File: src/rtl/hazard_pkg.sv
// Shared types for the RV32I hazard scheduler: forwarding selects, scheduler states,
// and the ResultSrc encoding that marks a load in E.
package hazard_pkg;

    typedef enum logic [1:0] {
        FWD_RF  = 2'b00,
        FWD_WB  = 2'b01,
        FWD_MEM = 2'b10
    } fwd_sel_t;

    typedef enum logic [1:0] {
        HZ_RUN,
        HZ_MEM_WAIT,
        HZ_ERROR
    } hz_state_t;

    localparam logic [1:0] RESULT_SRC_LOAD = 2'b01;

endpackage

File: src/rtl/pipeline_hazard_ctrl_forward_unit.sv
// Forwarding select for one E-stage operand; the younger M-stage producer wins over W.
module forward_unit
    import hazard_pkg::*;
#(
    parameter int ADDRESS_WIDTH = 5
) (
    input  logic [ADDRESS_WIDTH-1:0] i_rs,
    input  logic [ADDRESS_WIDTH-1:0] i_rd_m,
    input  logic [ADDRESS_WIDTH-1:0] i_rd_w,
    input  logic                     i_reg_write_m,
    input  logic                     i_reg_write_w,
    output fwd_sel_t                 o_sel
);

    always_comb begin
        o_sel = FWD_RF;
        if (i_reg_write_m && (i_rd_m != '0) && (i_rd_m == i_rs)) begin
            o_sel = FWD_MEM;
        end else if (i_reg_write_w && (i_rd_w != '0) && (i_rd_w == i_rs)) begin
            o_sel = FWD_WB;
        end
    end

endmodule

File: src/rtl/pipeline_hazard_ctrl.sv
// Hazard scheduler for the 5-stage RV32I pipeline: forwarding, load-use, flush, memory freeze, watchdog.
// Optional perf counters are built when HAZARD_PERF_EN is defined.
module pipeline_hazard_ctrl
    import hazard_pkg::*;
#(
    parameter int ADDRESS_WIDTH = 5,
    parameter int MEM_TIMEOUT   = 255
) (
    input  logic                     CLK,
    input  logic                     RST,
    input  logic [ADDRESS_WIDTH-1:0] Rs1D,
    input  logic [ADDRESS_WIDTH-1:0] Rs2D,
    input  logic [ADDRESS_WIDTH-1:0] Rs1E,
    input  logic [ADDRESS_WIDTH-1:0] Rs2E,
    input  logic [ADDRESS_WIDTH-1:0] RdE,
    input  logic [ADDRESS_WIDTH-1:0] RdM,
    input  logic [ADDRESS_WIDTH-1:0] RdW,
    input  logic [1:0]               ResultSrcE,
    input  logic                     RegWriteM,
    input  logic                     RegWriteW,
    input  logic                     PCSrcE,
    input  logic                     MemReqM,
    input  logic                     MemReadyM,
    output logic                     StallF,
    output logic                     StallD,
    output logic                     StallE,
    output logic                     StallM,
    output logic                     FlushD,
    output logic                     FlushE,
    output logic                     FlushW,
    output logic [1:0]               ForwardAE,
    output logic [1:0]               ForwardBE,
    output logic                     MemErr,
    output logic [31:0]              StallCnt,
    output logic [31:0]              FlushCnt
);

    localparam int WDOG_W = $clog2(MEM_TIMEOUT + 1);

    hz_state_t         r_state;
    logic [WDOG_W-1:0] r_wdog;
    logic              r_mem_err;

    fwd_sel_t          w_fwd_a;
    fwd_sel_t          w_fwd_b;
    logic              w_lw_stall;
    logic              w_mem_stall;

    forward_unit #(.ADDRESS_WIDTH(ADDRESS_WIDTH)) u_fwd_a (
        .i_rs          (Rs1E),
        .i_rd_m        (RdM),
        .i_rd_w        (RdW),
        .i_reg_write_m (RegWriteM),
        .i_reg_write_w (RegWriteW),
        .o_sel         (w_fwd_a)
    );

    forward_unit #(.ADDRESS_WIDTH(ADDRESS_WIDTH)) u_fwd_b (
        .i_rs          (Rs2E),
        .i_rd_m        (RdM),
        .i_rd_w        (RdW),
        .i_reg_write_m (RegWriteM),
        .i_reg_write_w (RegWriteW),
        .o_sel         (w_fwd_b)
    );

    assign w_lw_stall  = (ResultSrcE == RESULT_SRC_LOAD) && (RdE != '0) &&
                         ((RdE == Rs1D) || (RdE == Rs2D));
    assign w_mem_stall = MemReqM && !MemReadyM;

    // The watchdog saturates into ERROR instead of wrapping; only RST leaves ERROR.
    always_ff @(posedge CLK) begin
        if (RST) begin
            r_state   <= HZ_RUN;
            r_wdog    <= '0;
            r_mem_err <= 1'b0;
        end else begin
            case (r_state)
                HZ_RUN: begin
                    if (w_mem_stall) begin
                        r_state <= HZ_MEM_WAIT;
                        r_wdog  <= WDOG_W'(1);
                    end
                end
                HZ_MEM_WAIT: begin
                    if (MemReadyM) begin
                        r_state <= HZ_RUN;
                        r_wdog  <= '0;
                    end else if (r_wdog == WDOG_W'(MEM_TIMEOUT)) begin
                        r_state   <= HZ_ERROR;
                        r_mem_err <= 1'b1;
                    end else begin
                        r_wdog <= r_wdog + WDOG_W'(1);
                    end
                end
                HZ_ERROR: begin
                    r_state <= HZ_ERROR;
                end
                default: begin
                    r_state <= HZ_RUN;
                end
            endcase
        end
    end

    assign MemErr = r_mem_err;

    // Memory ready releases the freeze in the same cycle, so stall depends on inputs, not state alone.
    always_comb begin
        StallF = 1'b0;
        StallD = 1'b0;
        StallE = 1'b0;
        StallM = 1'b0;
        FlushD = 1'b0;
        FlushE = 1'b0;
        FlushW = 1'b0;
        if (RST) begin
            FlushD = 1'b1;
            FlushE = 1'b1;
            FlushW = 1'b1;
        end else if ((r_state == HZ_ERROR) || w_mem_stall) begin
            StallF = 1'b1;
            StallD = 1'b1;
            StallE = 1'b1;
            StallM = 1'b1;
            FlushW = 1'b1;
        end else if (PCSrcE) begin
            FlushD = 1'b1;
            FlushE = 1'b1;
        end else if (w_lw_stall) begin
            StallF = 1'b1;
            StallD = 1'b1;
            FlushE = 1'b1;
        end
    end

    assign ForwardAE = RST ? FWD_RF : w_fwd_a;
    assign ForwardBE = RST ? FWD_RF : w_fwd_b;

`ifdef HAZARD_PERF_EN
    logic [31:0] r_stall_cnt;
    logic [31:0] r_flush_cnt;

    always_ff @(posedge CLK) begin
        if (RST) begin
            r_stall_cnt <= '0;
            r_flush_cnt <= '0;
        end else begin
            if (StallF || StallD || StallE || StallM) begin
                r_stall_cnt <= r_stall_cnt + 32'd1;
            end
            if (FlushE) begin
                r_flush_cnt <= r_flush_cnt + 32'd1;
            end
        end
    end

    assign StallCnt = r_stall_cnt;
    assign FlushCnt = r_flush_cnt;
`else
    assign StallCnt = '0;
    assign FlushCnt = '0;
`endif

endmodule

File: config.mk
export PLATFORM = ihp-sg13g2
export DESIGN_NAME = pipeline_hazard_ctrl
export DESIGN_NICKNAME = d
export VERILOG_FILES = /design/src/rtl/hazard_pkg.sv /design/src/rtl/pipeline_hazard_ctrl_forward_unit.sv /design/src/rtl/pipeline_hazard_ctrl.sv
export SDC_FILE = /design/constraint.sdc
export NUM_CORES = 1
export LEC_CHECK = 0
export ABC_CLOCK_PERIOD_IN_PS = 850
export BUFFER_PORTS_ARGS = -buffer_cell sg13g2_buf_2
export CAP_MARGIN = 0
export CORE_MARGIN = 30
export CORE_UTILIZATION = 29
export CTS_CLUSTER_SIZE = 5
export DETAILED_ROUTE_END_ITERATION = 10
export PLACE_DENSITY_LB_ADDON = 0.1
export SLEW_MARGIN = 25
export SYNTH_ARGS = -nofsm -noshare
export SYNTH_HDL_FRONTEND = slang
export SYNTH_SLANG_ARGS = --single-unit
File: constraint.sdc
create_clock -name CLK -period 0.85 [get_ports CLK]
set_input_delay 0.17 -clock CLK [delete_from_list [all_inputs] [get_ports CLK]]
set_output_delay 0.17 -clock CLK [all_outputs]
set_load 0.03 [all_outputs]
# == Word level (Yosys, flattened, before mapping) ==
# Cells that the tools add are included.
# totals
ff_bits,11
inputBits,44
out_inout_bits,76
word_cells,65
# classes
n_addsub,1
n_eq_ne,13
n_mux,27
bitwise,1
reduce_logical,20
# ops
op,n
$eq A5 B5 Y1,6
$mux W8,3
$pmux W8 S2,1
$mux W1,15
$reduce_bool A5 Y1,3
$mux W2,7
$logic_and A1 B1 Y1,9
$add A8 B1 Y8 const B,1
$eq A8 B8 Y1 const B,1
$ne A3 B3 Y1 const B,2
$pmux W2 S3,1
$reduce_and A3 Y1,2
$eq A2 B1 Y1 const B,2
$eq A2 B2 Y1 const B,1
$logic_not A2 Y1,1
$logic_or A1 B1 Y1,2
$ne A2 B2 Y1 const B,1
$reduce_and A2 Y1,1
$reduce_bool A2 Y1,1
$logic_not A1 Y1,1
$not A1 Y1,1

# == Depth between registers and ports, before layout ==
# Gate-level depths: netlist of run 1.
# depth
ltp_word,7
ltp_mapped,5

# == By module ==
# From an unflattened synthesis of run 1, not the netlist that was laid out.
# unflattened
cells_unflattened,210
hier_area_um2,2449.4
# modules_own_cells
mod,instances,cells_each,area_each_um2,seq_area_each_um2
pipeline_hazard_ctrl,1,170,1934.1,538.9
forward_unit,2,20,257.6,0.0

# == Worst setup path before layout of run 1 ==
# No wires, ideal clock.
# synth_timing
path_type,input to output
startpoint,input port RdE[4]
endpoint,output port StallF
arrival_time_ns,0.984
required_ns,0.680
slack_ns,-0.304
stages,5
path_buffers,1
cell_sequence,xor2_1 nor3_1 a22oi_1 o21ai_1 buf_1
# synth_between
elab_chain_len,7
word_cells_on_any_way,10
cone_classes,eq/ne: 2; mux: 4; reduce/logical: 4
# synth_rtl
item,line_no,text
"start, declared",pipeline_hazard_ctrl.sv:15,"input logic [ADDRESS_WIDTH-1:0] RdE,"
$eq A5 B5 Y1 / $reduce_bool A5 Y1 (equally long branches),"pipeline_hazard_ctrl.sv:68, pipeline_hazard_ctrl.sv:67",
$logic_or A1 B1 Y1 / $logic_and A1 B1 Y1 (equally long branches),"pipeline_hazard_ctrl.sv:68, pipeline_hazard_ctrl.sv:67",
$logic_and A1 B1 Y1 *,pipeline_hazard_ctrl.sv:67,assign w_lw_stall = (ResultSrcE == RESULT_SRC_LOAD) && (RdE != '0) &&
$mux W1 * (4 in series),--,
"end, declared",pipeline_hazard_ctrl.sv:24,"output logic StallF,"
# Every way passes the cells marked *; elsewhere a longest branch is shown, timed or not.

# == Worst setup path in the final report of run 1 ==
# layout_timing
startpoint,input port RdM[4]
endpoint,output port ForwardBE[0]
# layout_between
elab_chain_len,5
word_cells_on_any_way,6
cone_classes,eq/ne: 1; mux: 2; reduce/logical: 3
# layout_rtl
item,line_no,text
"start, declared",pipeline_hazard_ctrl.sv:16,"input logic [ADDRESS_WIDTH-1:0] RdM,"
$reduce_bool A5 Y1,pipeline_hazard_ctrl_forward_unit.sv:17,if (i_reg_write_m && (i_rd_m != '0) && (i_rd_m == i_rs)) begin
$logic_and A1 B1 Y1,pipeline_hazard_ctrl_forward_unit.sv:17,
$logic_and A1 B1 Y1 *,pipeline_hazard_ctrl_forward_unit.sv:17,
$mux W2 *,pipeline_hazard_ctrl_forward_unit.sv:17,
$mux W2 *,pipeline_hazard_ctrl.sv:138,assign ForwardBE = RST ? FWD_RF : w_fwd_b;
"end, declared",pipeline_hazard_ctrl.sv:32,"output logic [1:0] ForwardBE,"
# Marked as above.

==> flow_summary.rst, run 1 <==
.. list-table::
   :header-rows: 1

   * - Metric
     - Value
   * - Run status
     - finished with violations
   * - Failing checks
     - negative setup slack
   * - Max-fanout violation count
     - 0
   * - Well-tap cell count
     - 0
   * - Highest Clock Rate
     - 898 MHz
   * - Smallest setup slack after layout
     - -0.264 ns
   * - Routed length on Metal4
     - 76 um
   * - Relative slew margins
     - 0.921
   * - Nature of the critical path endpoint
     - primary output
   * - Total number of placement rows
     - 23
   * - Initial cell density of the core
     - 0.302
   * - Critical path class
     - primary input to primary output
   * - Pin count of the biggest net entering global routing
     - 7
   * - Post-DP HPWL
     - 7540 um
   * - Required @ worst endpoint
     - approximately 0.68 ns
   * - Post-synth design cell area
     - about 2400 um2
   * - Worst flop-to-flop path startpoint
     - r_state[1]
   * - Net switching power
     - ~0.50 mW
   * - Via count of the first global-routing pass
     - between 1500 and 2000
   * - Source-to-sink clock delay at the later pin of the worst-skew pair
     - approximately 0.18 ns
   * - Number of different library cells in the post-synthesis netlist
     - 26
   * - Total CTS buffers
     - 3
   * - Final hold slack
     - around 0.21 ns
   * - Proportion of power drawn by the clock network
     - 0.175
   * - Number of hold buffers added after cts
     - 0
   * - Number of slew-limit violations in the final report
     - 0
   * - Power consumption
     - between 1.5 and 2 mW
   * - Number of vias after detailed routing
     - 1404
   * - Reg2reg path depth
     - 6
   * - Nets@finish
     - 368
   * - Cell count after synthesis
     - between 200 and 250
   * - Share of synthesized area occupied by flip-flops and latches
     - 0.229
   * - Total number of H-tree levels
     - 1
   * - Cell type contributing the most total cell area after synthesis
     - dfrbpq_1
   * - DIE WIDTH
     - ~150 um
   * - Highest net fanout along the worst path
     - 3
   * - Element type at the critical path start
     - primary input
   * - RSZ-0062 raised after global routing
     - yes
   * - Total of buffers placed on input and output ports
     - 55
   * - Number of routed nets with antenna violations
     - 0
   * - Die ar.
     - approximately 23000 um2
   * - Static power due to leakage
     - 271 nW
   * - Tmin final
     - approximately 1.1 ns
   * - Amount of wire on Metal3 after detailed routing
     - between 3000 and 4000 um
   * - CTS tree
     - done
   * - Kind of path behind the tightest hold check
     - primary input to flop
   * - Total number of yosys warnings
     - 1
   * - Global-route wire length before repair
     - around 12000 um
   * - Signal arrival time at the worst endpoint
     - between 0.9 and 1 ns
   * - Proportion of netlist area held by the largest area contributor
     - 0.229
   * - Most common cell in the synthesized netlist
     - buf_1
   * - Worst vdd rail ir drop
     - between 0.003 and 0.004 V
   * - Proportion of layout cells with a drive suffix above 1
     - 0.294
   * - Top post-synthesis cells by area
     - dfrbpq_1 (23%), buf_1 (21%), xor2_1 (12%)
   * - Final weighted congestion in routability-driven placement
     - around 0.6
   * - # IOs
     - between 100 and 150
   * - Register bit total from synthesis
     - 11
   * - Max cap viols
     - 0
   * - Area grow syn2layout
     - 55.7%
   * - Number of antenna violations at the first check in global routing
     - 0
   * - Final routed wire length divided by cell count
     - 26.7 um
   * - Worst hold path startpoint
     - MemReadyM
   * - Worst hold path cell count
     - 3
   * - Total gr overflow
     - 0
   * - Slew at the pin with the worst max-slew slack
     - between 0.15 and 0.2 ns
   * - Count of clock tree sinks
     - 11
   * - Number of violations reported at the end of detailed-routing iteration 0
     - 66
   * - Count of fill cells added during filler insertion
     - around 530
   * - Number of optimization iterations in the first detailed-route pass
     - 4
   * - Combinational cell fraction of total power
     - 0.362
   * - Final worst clock skew
     - about 0.0056 ns
   * - Capture point of the worst reg-to-reg path
     - r_wdog[2]
   * - Antenna cell count
     - 0
   * - Metal2 Routed Length
     - 4660 um
   * - CTS clock-pin slew for the worst setup and hold paths
     - approximately 0.050 ns
   * - Vias per cell
     - around 4.3
   * - Core area
     - about 7800 um2
   * - Final clock period utilization by the worst path
     - 1.31
   * - Per-instance average area after synthesis
     - between 10 and 15 um2
   * - Total wire length after detailed routing
     - around 8600 um
   * - Die Y
     - 150 um
   * - Share of total power in sequential cells
     - 0.464
   * - Commonest cells post-synth
     - buf_1 (67), xor2_1 (20), o21ai_1 (12)
   * - Final-report setup violation count
     - 20
   * - Hold violation count in the final report
     - 0
   * - Post-route DRC violation count
     - 0
   * - Primary flip-flop cell chosen by synthesis mapping
     - dfrbpq_1
   * - Overall track demand over capacity in global routing
     - 0.0498
   * - P_int
     - approximately 1.0 mW
   * - Power per unit of standard cell area
     - roughly 420 nW/um2
   * - Reg-to-reg slack, setup
     - -0.13 ns
   * - Switching part of the total power
     - 0.323
   * - Number of buffers between clock root and the deepest sink
     - 2
   * - Cell at the root of the clock tree
     - buf_4
   * - Worst hold endpoint
     - r_state[0]
state kept, by name, indices dropped and copies added (netlist names):
signal / cells
r_wdog: 8
r_state: 2
MemErr: 1
how the worst max path moves through the flow:
stage / endpoint / from / cells after the start / slack, ns
2_1_floorplan: StallF / RdE[4] / 5 / -0.28
3_3_place_gp: ForwardBE[0] / RdM[4] / 6 / -0.25
3_5_place_dp: ForwardBE[0] / RdM[4] / 6 / -0.27
4_1_cts: FlushE / r_state[1] / 5 / -0.29
5_1_grt: FlushE / r_state[1] / 5 / -0.35
6_report: ForwardBE[0] / RdM[4] / 6 / -0.26
per-layer routing:
layer   part of all wire  GRT usage  up-vias
Metal5                 0          0        -
Metal4            0.0088          0        0
Metal3              0.45     0.0832       12
Metal2              0.54      0.120      601
Metal1                 -          -      791
worst max-delay path, cell delays in order:
cell	delay, ns
buf_16	0.06
or4_1	0.20
o21ai_1	0.18
nor4_2	0.11
nor3_2	0.08
buf_2	0.14
metrics by stage:
stage	util	setup WS [ns]	instances	setup TNS [ns]	area, um2
global route	0.470	-0.352	323	-4.29	3670
global placement	0.423	-0.254	315	-2.41	3300
detailed placement	0.423	-0.270	315	-2.44	3300
finish	0.470	-0.264	323	-3.13	3670
floorplan	-	-0.282	278	-0.780	2940
CTS	0.447	-0.288	323	-3.25	3490
cells in the final DEF, fill, tap and decap left out, drive strengths merged, types with 3 or more instances in the layout:
| cell | synthesis | final |
|---|---|---|
| dfrbpq | 11 | 11 |
| nand2b | 4 | 4 |
| a21oi | 9 | 9 |
| nand4 | 6 | 6 |
| nand3 | 10 | 10 |
| tielo | 1 | 64 |
| inv | 11 | 12 |
| a221oi | 4 | 4 |
| nor4 | 5 | 5 |
| o21ai | 12 | 12 |
| tiehi | 1 | 11 |
| nor2 | 10 | 10 |
| and2 | 3 | 3 |
| xnor2 | 10 | 10 |
| buf | 68 | 112 |
| xor2 | 20 | 20 |
| nor2b | 5 | 5 |
| nor3 | 7 | 7 |
power groups by stage:
stage | Sequential [mW] | Clock [mW] | Combinational (mW)
CTS | 0.710 | 0.277 | 0.502
global placement | 0.720 | 0 | 0.481
finish | 0.710 | 0.268 | 0.555
detailed placement | 0.720 | 0 | 0.482
global route | 0.710 | 0.292 | 0.602
floorplan | 0.722 | 0 | 0.373
cell families after synthesis:
group	Yosys count	synth area share
compound gates	28	0.120
xor+xnor	30	0.185
buf+inv	79	0.242
flops	11	0.229
other cells	2	0.00616
simple gates	55	0.218
layout make-up:
cell class              instances  area (um2)  area share
tie cells                      75         544       0.148
clock inverters                 1        5.44     0.00148
clock buffers                   3        43.5      0.0119
multi-input cells             113        1350       0.368
inverters                      11        61.7      0.0168
flip-flops and latches         11         546       0.149
repair buffers                109        1120       0.304
timing repair:
| item | 4_1_cts | 5_1_grt |
|---|---|---|
| setup buffers | 4 | 0 |
| setup endpoints to repair | 20 | 22 |
| pin swaps | 15 | 18 |
| resized for setup | 14 | 22 |
Power figures use the tool's default switching activity.
==> inputs of run 2 (changes only) <==
SETUP_SLACK_MARGIN = 0.1   (was not set)
==> run 2 against run 1 <==
Against the previous run:
- non-clock buffer count grew 3
- wire length fell by 3.2%
- fmax decreased by 0.16%
- the run still ends with negative setup slack unresolved
- sequential share of layout area fell by 0.22 points
- combinational power is 2% higher
- worst setup slack got worse by 0.0018 ns
- core utilization is 1.2 points higher
- via count decreased by 0.28%
- sequential power about the same
- first-iteration DRC count decreased by 20%
==> flow_summary.rst, run 2 (synthesis gave the netlist of run 1 again) <==
.. list-table::
   :header-rows: 1

   * - Metric
     - Value
   * - Total number of H-tree levels
     - 1 (unchanged)
   * - Run status
     - finished with violations (unchanged)
   * - Capture point of the worst reg-to-reg path
     - r_wdog[2] (unchanged)
   * - Well-tap cell count
     - 0 (unchanged)
   * - Overall track demand over capacity in global routing
     - 0.0483 (was 0.0498)
   * - Cell Chain, Critical Path
     - buf_16 -> or4_1 -> o21ai_1 -> nor4_2 -> nor3_2 -> buf_8 (was buf_16 -> or4_1 -> o21ai_1 -> nor4_2 -> nor3_2 -> buf_2)
   * - Kind of path behind the tightest hold check
     - primary input to flop (unchanged)
   * - Uppermost signal routing layer after detailed routing
     - Metal4 (unchanged)
   * - Final routed wire length divided by cell count
     - 25.6 um (was 26.7 um)
   * - Cell at the root of the clock tree
     - buf_4 (unchanged)
   * - Reg-to-reg slack, setup
     - -0.08 ns (was -0.13 ns)
   * - RSZ-0062 raised after global routing
     - yes (unchanged)
   * - Failing checks
     - negative setup slack (unchanged)
   * - Number of optimization iterations in the first detailed-route pass
     - 4 (unchanged)
   * - Maximum single-stage delay on the critical path
     - 0.21 ns (was 0.20 ns)
   * - Slew at the pin with the worst max-slew slack
     - 0.186 ns (was 0.197 ns)
   * - Post-DP HPWL
     - 7380 um (was 7540 um)
   * - Worst vdd rail ir drop
     - 0.00377 V (was 0.00394 V)
   * - DIE WIDTH
     - 150 um (unchanged)
   * - Number of flip-flops in the largest register
     - 8 (unchanged)
   * - Source-to-sink clock delay at the later pin of the worst-skew pair
     - 0.17 ns (was 0.18 ns)
   * - Routed length on Metal4
     - 42 um (was 76 um)
   * - Total wire length after detailed routing
     - 8360 um (was 8640 um)
   * - Static power due to leakage
     - 266 nW (was 271 nW)
   * - Highest net fanout along the worst path
     - 2 (was 3)
   * - Power per unit of standard cell area
     - 403 nW/um2 (was 418 nW/um2)
   * - Final worst clock skew
     - 0.00291 ns (was 0.00560 ns)
   * - Die ar.
     - 22500 um2 (unchanged)
   * - Max cap viols
     - 0 (unchanged)
   * - Antenna cell count
     - 0 (unchanged)
   * - Final hold slack
     - 0.232 ns (was 0.212 ns)
   * - Vias per cell
     - 4.29 (was 4.35)
   * - Critical path class
     - primary input to primary output (unchanged)
   * - Relative slew margins
     - 0.926 (was 0.921)
   * - Worst hold path cell count
     - 3 (unchanged)
   * - CTS clock-pin slew for the worst setup and hold paths
     - 0.04 ns (was 0.05 ns)
   * - Core area
     - 7800 um2 (unchanged)
   * - Total gr overflow
     - 0 (unchanged)
   * - Worst hold path startpoint
     - RST (was MemReadyM)
   * - Element type at the critical path start
     - primary input (unchanged)
   * - Count of clock tree sinks
     - 11 (unchanged)
   * - Pin count of the biggest net entering global routing
     - 9 (was 7)
   * - Number of vias after detailed routing
     - 1400 (was 1404)
   * - Area grow syn2layout
     - 59.6% (was 55.7%)
   * - Number of hold buffers added after cts
     - 0 (unchanged)
   * - Count of fill cells added during filler insertion
     - 519 (was 528)
   * - Total number of placement rows
     - 23 (unchanged)
   * - Required @ worst endpoint
     - 0.68 ns (about the same)
   * - Amount of wire on Metal3 after detailed routing
     - 3810 um (was 3900 um)
   * - Number of buffers between clock root and the deepest sink
     - 2 (unchanged)
   * - Final-report setup violation count
     - 20 (unchanged)
   * - Smallest setup slack after layout
     - -0.266 ns (was -0.264 ns)
   * - Initial cell density of the core
     - 0.302 (unchanged)
   * - Final weighted congestion in routability-driven placement
     - 0.589 (was 0.600)
   * - Tmin final
     - 1.12 ns (was 1.11 ns)
   * - Number of antenna violations at the first check in global routing
     - 0 (unchanged)
   * - Worst hold endpoint
     - r_state[1] (was r_state[0])
   * - Die Y
     - 150 um (unchanged)
   * - Post-route DRC violation count
     - 0 (unchanged)
   * - Hold violation count in the final report
     - 0 (unchanged)
   * - Nature of the critical path endpoint
     - primary output (unchanged)
   * - Max-fanout violation count
     - 0 (unchanged)
   * - Register with the highest flop count
     - r_wdog (unchanged)
   * - Proportion of layout cells with a drive suffix above 1
     - 0.313 (was 0.294)
   * - Via count of the first global-routing pass
     - 1601 (was 1578)
   * - Metal2 Routed Length
     - 4510 um (was 4660 um)
   * - Setup WS pre-CTS
     - -0.277 ns (was -0.270 ns)
   * - # IOs
     - 120 (unchanged)
   * - Number of routed nets with antenna violations
     - 0 (unchanged)
   * - Final clock period utilization by the worst path
     - 1.31 (about the same)
   * - Reg2reg path depth
     - 6 (unchanged)
   * - Most frequent cells in the layout
     - tielo (64), buf_2 (53), buf_1 (44) (was tielo (64), buf_2 (52), buf_1 (45))
   * - Number of violations reported at the end of detailed-routing iteration 0
     - 53 (was 66)
   * - Nets@finish
     - 371 (was 368)
   * - Layout Utilization
     - 0.482 (was 0.470)
   * - Signal arrival time at the worst endpoint
     - 0.95 ns (was 0.94 ns)
   * - Worst flop-to-flop path startpoint
     - r_state[1] (unchanged)
   * - Commonest non-fill, non-tap cell in the layout
     - tielo (unchanged)
   * - Highest Clock Rate
     - 896 MHz (was 898 MHz)
   * - Slowest stage cell, crit path
     - or4_1 (unchanged)
   * - CTS tree
     - done (unchanged)
   * - Total CTS buffers
     - 3 (unchanged)
   * - Number of slew-limit violations in the final report
     - 0 (unchanged)
   * - Total of buffers placed on input and output ports
     - 55 (unchanged)
   * - Global-route wire length before repair
     - 11400 um (was 11500 um)
==> run 2: metal layers <==
layer,track usage,vias to the layer above
Metal1,-,792
Metal2,0.114,595
Metal3,0.0822,13
Metal4,0,0
Metal5,0,-
==> run 2: critical path, delay by kind of cell <==
family / cells / cell delay, ns
buffers and inverters: 2 / 0.17
AOI/OAI and AO/OA: 1 / 0.18
and+or+nand+nor: 3 / 0.42
==> run 2: worst max path at each step <==
stage                          start            to  slack, ns  cells past startpoint
after floorplan               RdE[4]        StallF      -0.28                      5
after global placement        RdM[3]  ForwardBE[0]      -0.26                      6
after detailed placement      RdM[3]  ForwardBE[0]      -0.28                      6
after CTS                     RdM[4]  ForwardBE[0]      -0.26                      6
after global routing      r_state[1]        FlushE      -0.33                      5
final                         RdM[4]  ForwardBE[0]      -0.27                      6
==> run 2: power breakdown <==
part	switching, mW	internal [mW]
sequential	0.00316	0.710
combinational	0.359	0.206
clock	0.103	0.133
total	0.466	1.05
==> run 2: repair_timing <==
item	in CTS	in global routing
endpoints found under the setup margin	22	22
pin swaps	23	14
setup buffers	6	7
resized for setup	32	17
==> run 2: layout make-up <==
class	count	area, um2	share of cell area
clock buffers	3	43.5	0.0116
clock inverters	1	5.44	0.00145
flip-flops and latches	11	552	0.147
repair buffers	112	1200	0.319
inverters	11	72.6	0.0193
tie cells	75	544	0.145
multi-input cells	113	1340	0.357
==> run 2: through the flow <==
stage	std cells	cell area [um2]	total power [mW]	setup TNS (ns)
5_1_grt	326	3760	1.59	-4.09
6_report	326	3760	1.51	-2.77
4_1_cts	319	3560	1.47	-2.60
3_3_place_gp	309	3270	1.20	-2.05
3_5_place_dp	309	3270	1.20	-2.10
2_1_floorplan	278	2960	1.10	-0.785
==> inputs of run 3 (changes only) <==
SYNTH_HIERARCHICAL = 1   (was not set)
==> run 3 against run 2 <==
Against the previous run:
- the run still ends with negative setup slack unresolved
- sequential power barely moved
- die area increased by 2.4%
- final area is 13% higher
- critical path depth unchanged
- fmax grew 0.59%
- sequential cell count did not move
- largest cell class unchanged
- clock skew is 0.0013 ns higher
- synthesized cell count rose by 2.4%
- non-clock buffer count grew 5
- total power up 7.9%
- cell count is 3.1% higher
- first-iteration DRC count fell by 5.7%
==> flow_summary.rst, run 3 <==
.. list-table::
   :header-rows: 1

   * - Metric
     - Value
   * - Run status
     - finished with violations (unchanged)
   * - Failing checks
     - negative setup slack (unchanged)
   * - Number of vias after detailed routing
     - 1425 (was 1400)
   * - Proportion of layout cells with a drive suffix above 1
     - 0.363 (was 0.313)
   * - Cell count after synthesis
     - 210 (was 205)
   * - Total number of placement rows
     - 24 (was 23)
   * - Reg-to-reg slack, setup
     - -0.16 ns (was -0.08 ns)
   * - Most frequent cells in the layout
     - tielo (64), buf_1 (51), buf_2 (34) (was tielo (64), buf_2 (53), buf_1 (44))
   * - Number of buffers between clock root and the deepest sink
     - 2 (unchanged)
   * - Hold violation count in the final report
     - 0 (unchanged)
   * - # IOs
     - 120 (unchanged)
   * - Highest Clock Rate
     - 902 MHz (was 896 MHz)
   * - DIE WIDTH
     - 152 um (was 150 um)
   * - Cell at the root of the clock tree
     - buf_4 (unchanged)
   * - Total of buffers placed on input and output ports
     - 55 (unchanged)
   * - Global-route wire length before repair
     - 12000 um (was 11400 um)
   * - Number of antenna violations at the first check in global routing
     - 0 (unchanged)
   * - RSZ-0062 raised after global routing
     - yes (unchanged)
   * - Number of hold buffers added after cts
     - 0 (unchanged)
   * - Final hold slack
     - 0.258 ns (was 0.232 ns)
   * - Required @ worst endpoint
     - 0.68 ns (about the same)
   * - Top post-synthesis cells by area
     - dfrbpq_1 (22%), buf_1 (20%), xor2_1 (13%) (was dfrbpq_1 (23%), buf_1 (21%), xor2_1 (12%))
   * - Primary flip-flop cell chosen by synthesis mapping
     - dfrbpq_1 (unchanged)
   * - Power per unit of standard cell area
     - 384 nW/um2 (was 403 nW/um2)
   * - Die ar.
     - 23100 um2 (was 22500 um2)
   * - Initial cell density of the core
     - 0.296 (was 0.302)
   * - Worst vdd rail ir drop
     - 0.00311 V (was 0.00377 V)
   * - Total gr overflow
     - 0 (unchanged)
   * - Combined flip-flop and latch cell area
     - 550 um2 (was 552 um2)
   * - Final clock period utilization by the worst path
     - 1.30 (was 1.31)
   * - Max-fanout violation count
     - 0 (unchanged)
   * - Final routed wire length divided by cell count
     - 26.1 um (was 25.6 um)
   * - Post-DP HPWL
     - 7410 um (was 7380 um)
   * - Register with the highest flop count
     - r_wdog (unchanged)
   * - Total CTS buffers
     - 3 (unchanged)
   * - Signal arrival time at the worst endpoint
     - 0.94 ns (was 0.95 ns)
   * - CTS clock-pin slew for the worst setup and hold paths
     - 0.05 ns (was 0.04 ns)
   * - Highest net fanout along the worst path
     - 3 (was 2)
   * - Setup WS pre-CTS
     - -0.283 ns (was -0.277 ns)
   * - Number of different library cells in the post-synthesis netlist
     - 29 (was 26)
   * - Static power due to leakage
     - 281 nW (was 266 nW)
   * - Overall track demand over capacity in global routing
     - 0.0482 (was 0.0483)
   * - Most common cell in the synthesized netlist
     - buf_1 (unchanged)
   * - Register bit total from synthesis
     - 11 (unchanged)
   * - Number of flip-flops in the largest register
     - 8 (unchanged)
   * - Number of optimization iterations in the first detailed-route pass
     - 4 (unchanged)
   * - Total wire length after detailed routing
     - 8790 um (was 8360 um)
   * - Power consumption
     - 1.64 mW (was 1.51 mW)
   * - Max cap viols
     - 0 (unchanged)
   * - Kind of path behind the tightest hold check
     - primary input to flop (unchanged)
   * - Smallest setup slack after layout
     - -0.259 ns (was -0.266 ns)
   * - Commonest cells post-synth
     - buf_1 (68), xor2_1 (22), a21oi_1 (17) (was buf_1 (67), xor2_1 (20), o21ai_1 (12))
   * - Post-route DRC violation count
     - 0 (unchanged)
   * - Slew at the pin with the worst max-slew slack
     - 0.178 ns (was 0.186 ns)
   * - Count of fill cells added during filler insertion
     - 497 (was 519)
   * - Cell type contributing the most total cell area after synthesis
     - dfrbpq_1 (unchanged)
   * - Die Y
     - 152 um (was 150 um)
   * - Final worst clock skew
     - 0.00424 ns (was 0.00291 ns)
   * - Total number of yosys warnings
     - 5 (was 1)
   * - Number of violations reported at the end of detailed-routing iteration 0
     - 50 (was 53)
   * - Element type at the critical path start
     - primary input (unchanged)
   * - Core area
     - 8270 um2 (was 7800 um2)
   * - Well-tap cell count
     - 0 (unchanged)
   * - Nets@finish
     - 381 (was 371)
   * - Post-synth design cell area
     - 2450 um2 (was 2360 um2)
   * - Final-report setup violation count
     - 22 (was 20)
   * - Count of clock tree sinks
     - 11 (unchanged)
   * - Source-to-sink clock delay at the later pin of the worst-skew pair
     - 0.18 ns (was 0.17 ns)
   * - Nature of the critical path endpoint
     - primary output (unchanged)
   * - Number of routed nets with antenna violations
     - 0 (unchanged)
   * - Placed Instances
     - 317 (was 309)
   * - Number of standard cells in the final layout excluding fillers
     - 336 (was 326)
   * - Vias per cell
     - 4.24 (was 4.29)
   * - Proportion of netlist area held by the largest area contributor
     - 0.220 (was 0.229)
   * - Share of synthesized area occupied by flip-flops and latches
     - 0.220 (was 0.229)
   * - Antenna cell count
     - 0 (unchanged)
   * - Per-instance average area after synthesis
     - 11.7 um2 (was 11.5 um2)
   * - Layout Utilization
     - 0.515 (was 0.482)
   * - Area grow syn2layout
     - 73.9% (was 59.6%)
   * - Pin count of the biggest net entering global routing
     - 9 (unchanged)
   * - Tmin final
     - 1.11 ns (was 1.12 ns)
   * - Commonest non-fill, non-tap cell in the layout
     - tielo (unchanged)
   * - Relative slew margins
     - 0.929 (was 0.926)
   * - Reg2reg path depth
     - 8 (was 6)
   * - Final weighted congestion in routability-driven placement
     - 0.577 (was 0.589)
   * - Worst hold path cell count
     - 3 (unchanged)
   * - CTS tree
     - done (unchanged)
   * - Multi-input combinational cell area
     - 1550 um2 (was 1340 um2)
   * - Critical path class
     - primary input to primary output (unchanged)
   * - Total number of H-tree levels
     - 1 (unchanged)
   * - Number of slew-limit violations in the final report
     - 0 (unchanged)
   * - Via count of the first global-routing pass
     - 1557 (was 1601)
run 3: repair_timing:
| item | CTS | global route |
|---|---|---|
| setup buffers | 12 | 3 |
| gates resized for setup | 53 | 23 |
| endpoints found under the setup margin | 22 | 22 |
| pin swaps | 44 | 29 |
run 3: critical path, cell delays in order:
cell     delay [ns]
buf_2          0.07
or4_1          0.21
o21ai_1        0.17
nor4_2         0.07
or2_2          0.16
buf_8          0.09
run 3: area by class of cell:
cell class	count	area share
multi-input cells	120	0.363
repair buffers	117	0.357
tie cells	75	0.128
flip-flops and latches	11	0.129
clock buffers	3	0.0102
clock inverters	1	0.00128
inverters	9	0.0115
run 3: cell families (layout without fill, tap and decap cells):
group                     Yosys count  in the layout  synth area share
xor gates and xnor gates           27             27             0.160
and+or+nand+nor                    65             65             0.282
buffers and inverters              77            130             0.221
other                               2             75           0.00593
AOI/OAI and AO/OA                  28             28             0.110
DFF                                11             11             0.220
run 3: per-layer routing:
metal / track usage / up-vias / routed length, um
Metal1: - / 819 / -
Metal4: 0 / 0 / 115
Metal5: 0 / - / 0
Metal3: 0.0739 / 15 / 3560
Metal2: 0.125 / 591 / 5110
run 3: through the flow:
step                      TNS, ns  instance area, um2
final                       -3.65                4260
after global routing        -4.99                4260
after CTS                   -3.12                4050
after detailed placement    -3.08                3390
after global placement      -3.29                3390
after floorplan            -0.502                3050
run 3: where the power goes:
part           total, mW  internal, mW  switching, mW
clock              0.261         0.134          0.127
sequential         0.711         0.709        0.00228
combinational      0.663         0.286          0.378
run 3: path summary, 6_finish.rpt:
path                                   end       start
worst min-delay path            r_state[0]   MemReadyM
worst min register to register  r_state[0]  r_state[1]
worst max-delay path                StallD      RdE[0]
worst max register to register   r_wdog[5]  r_state[0]
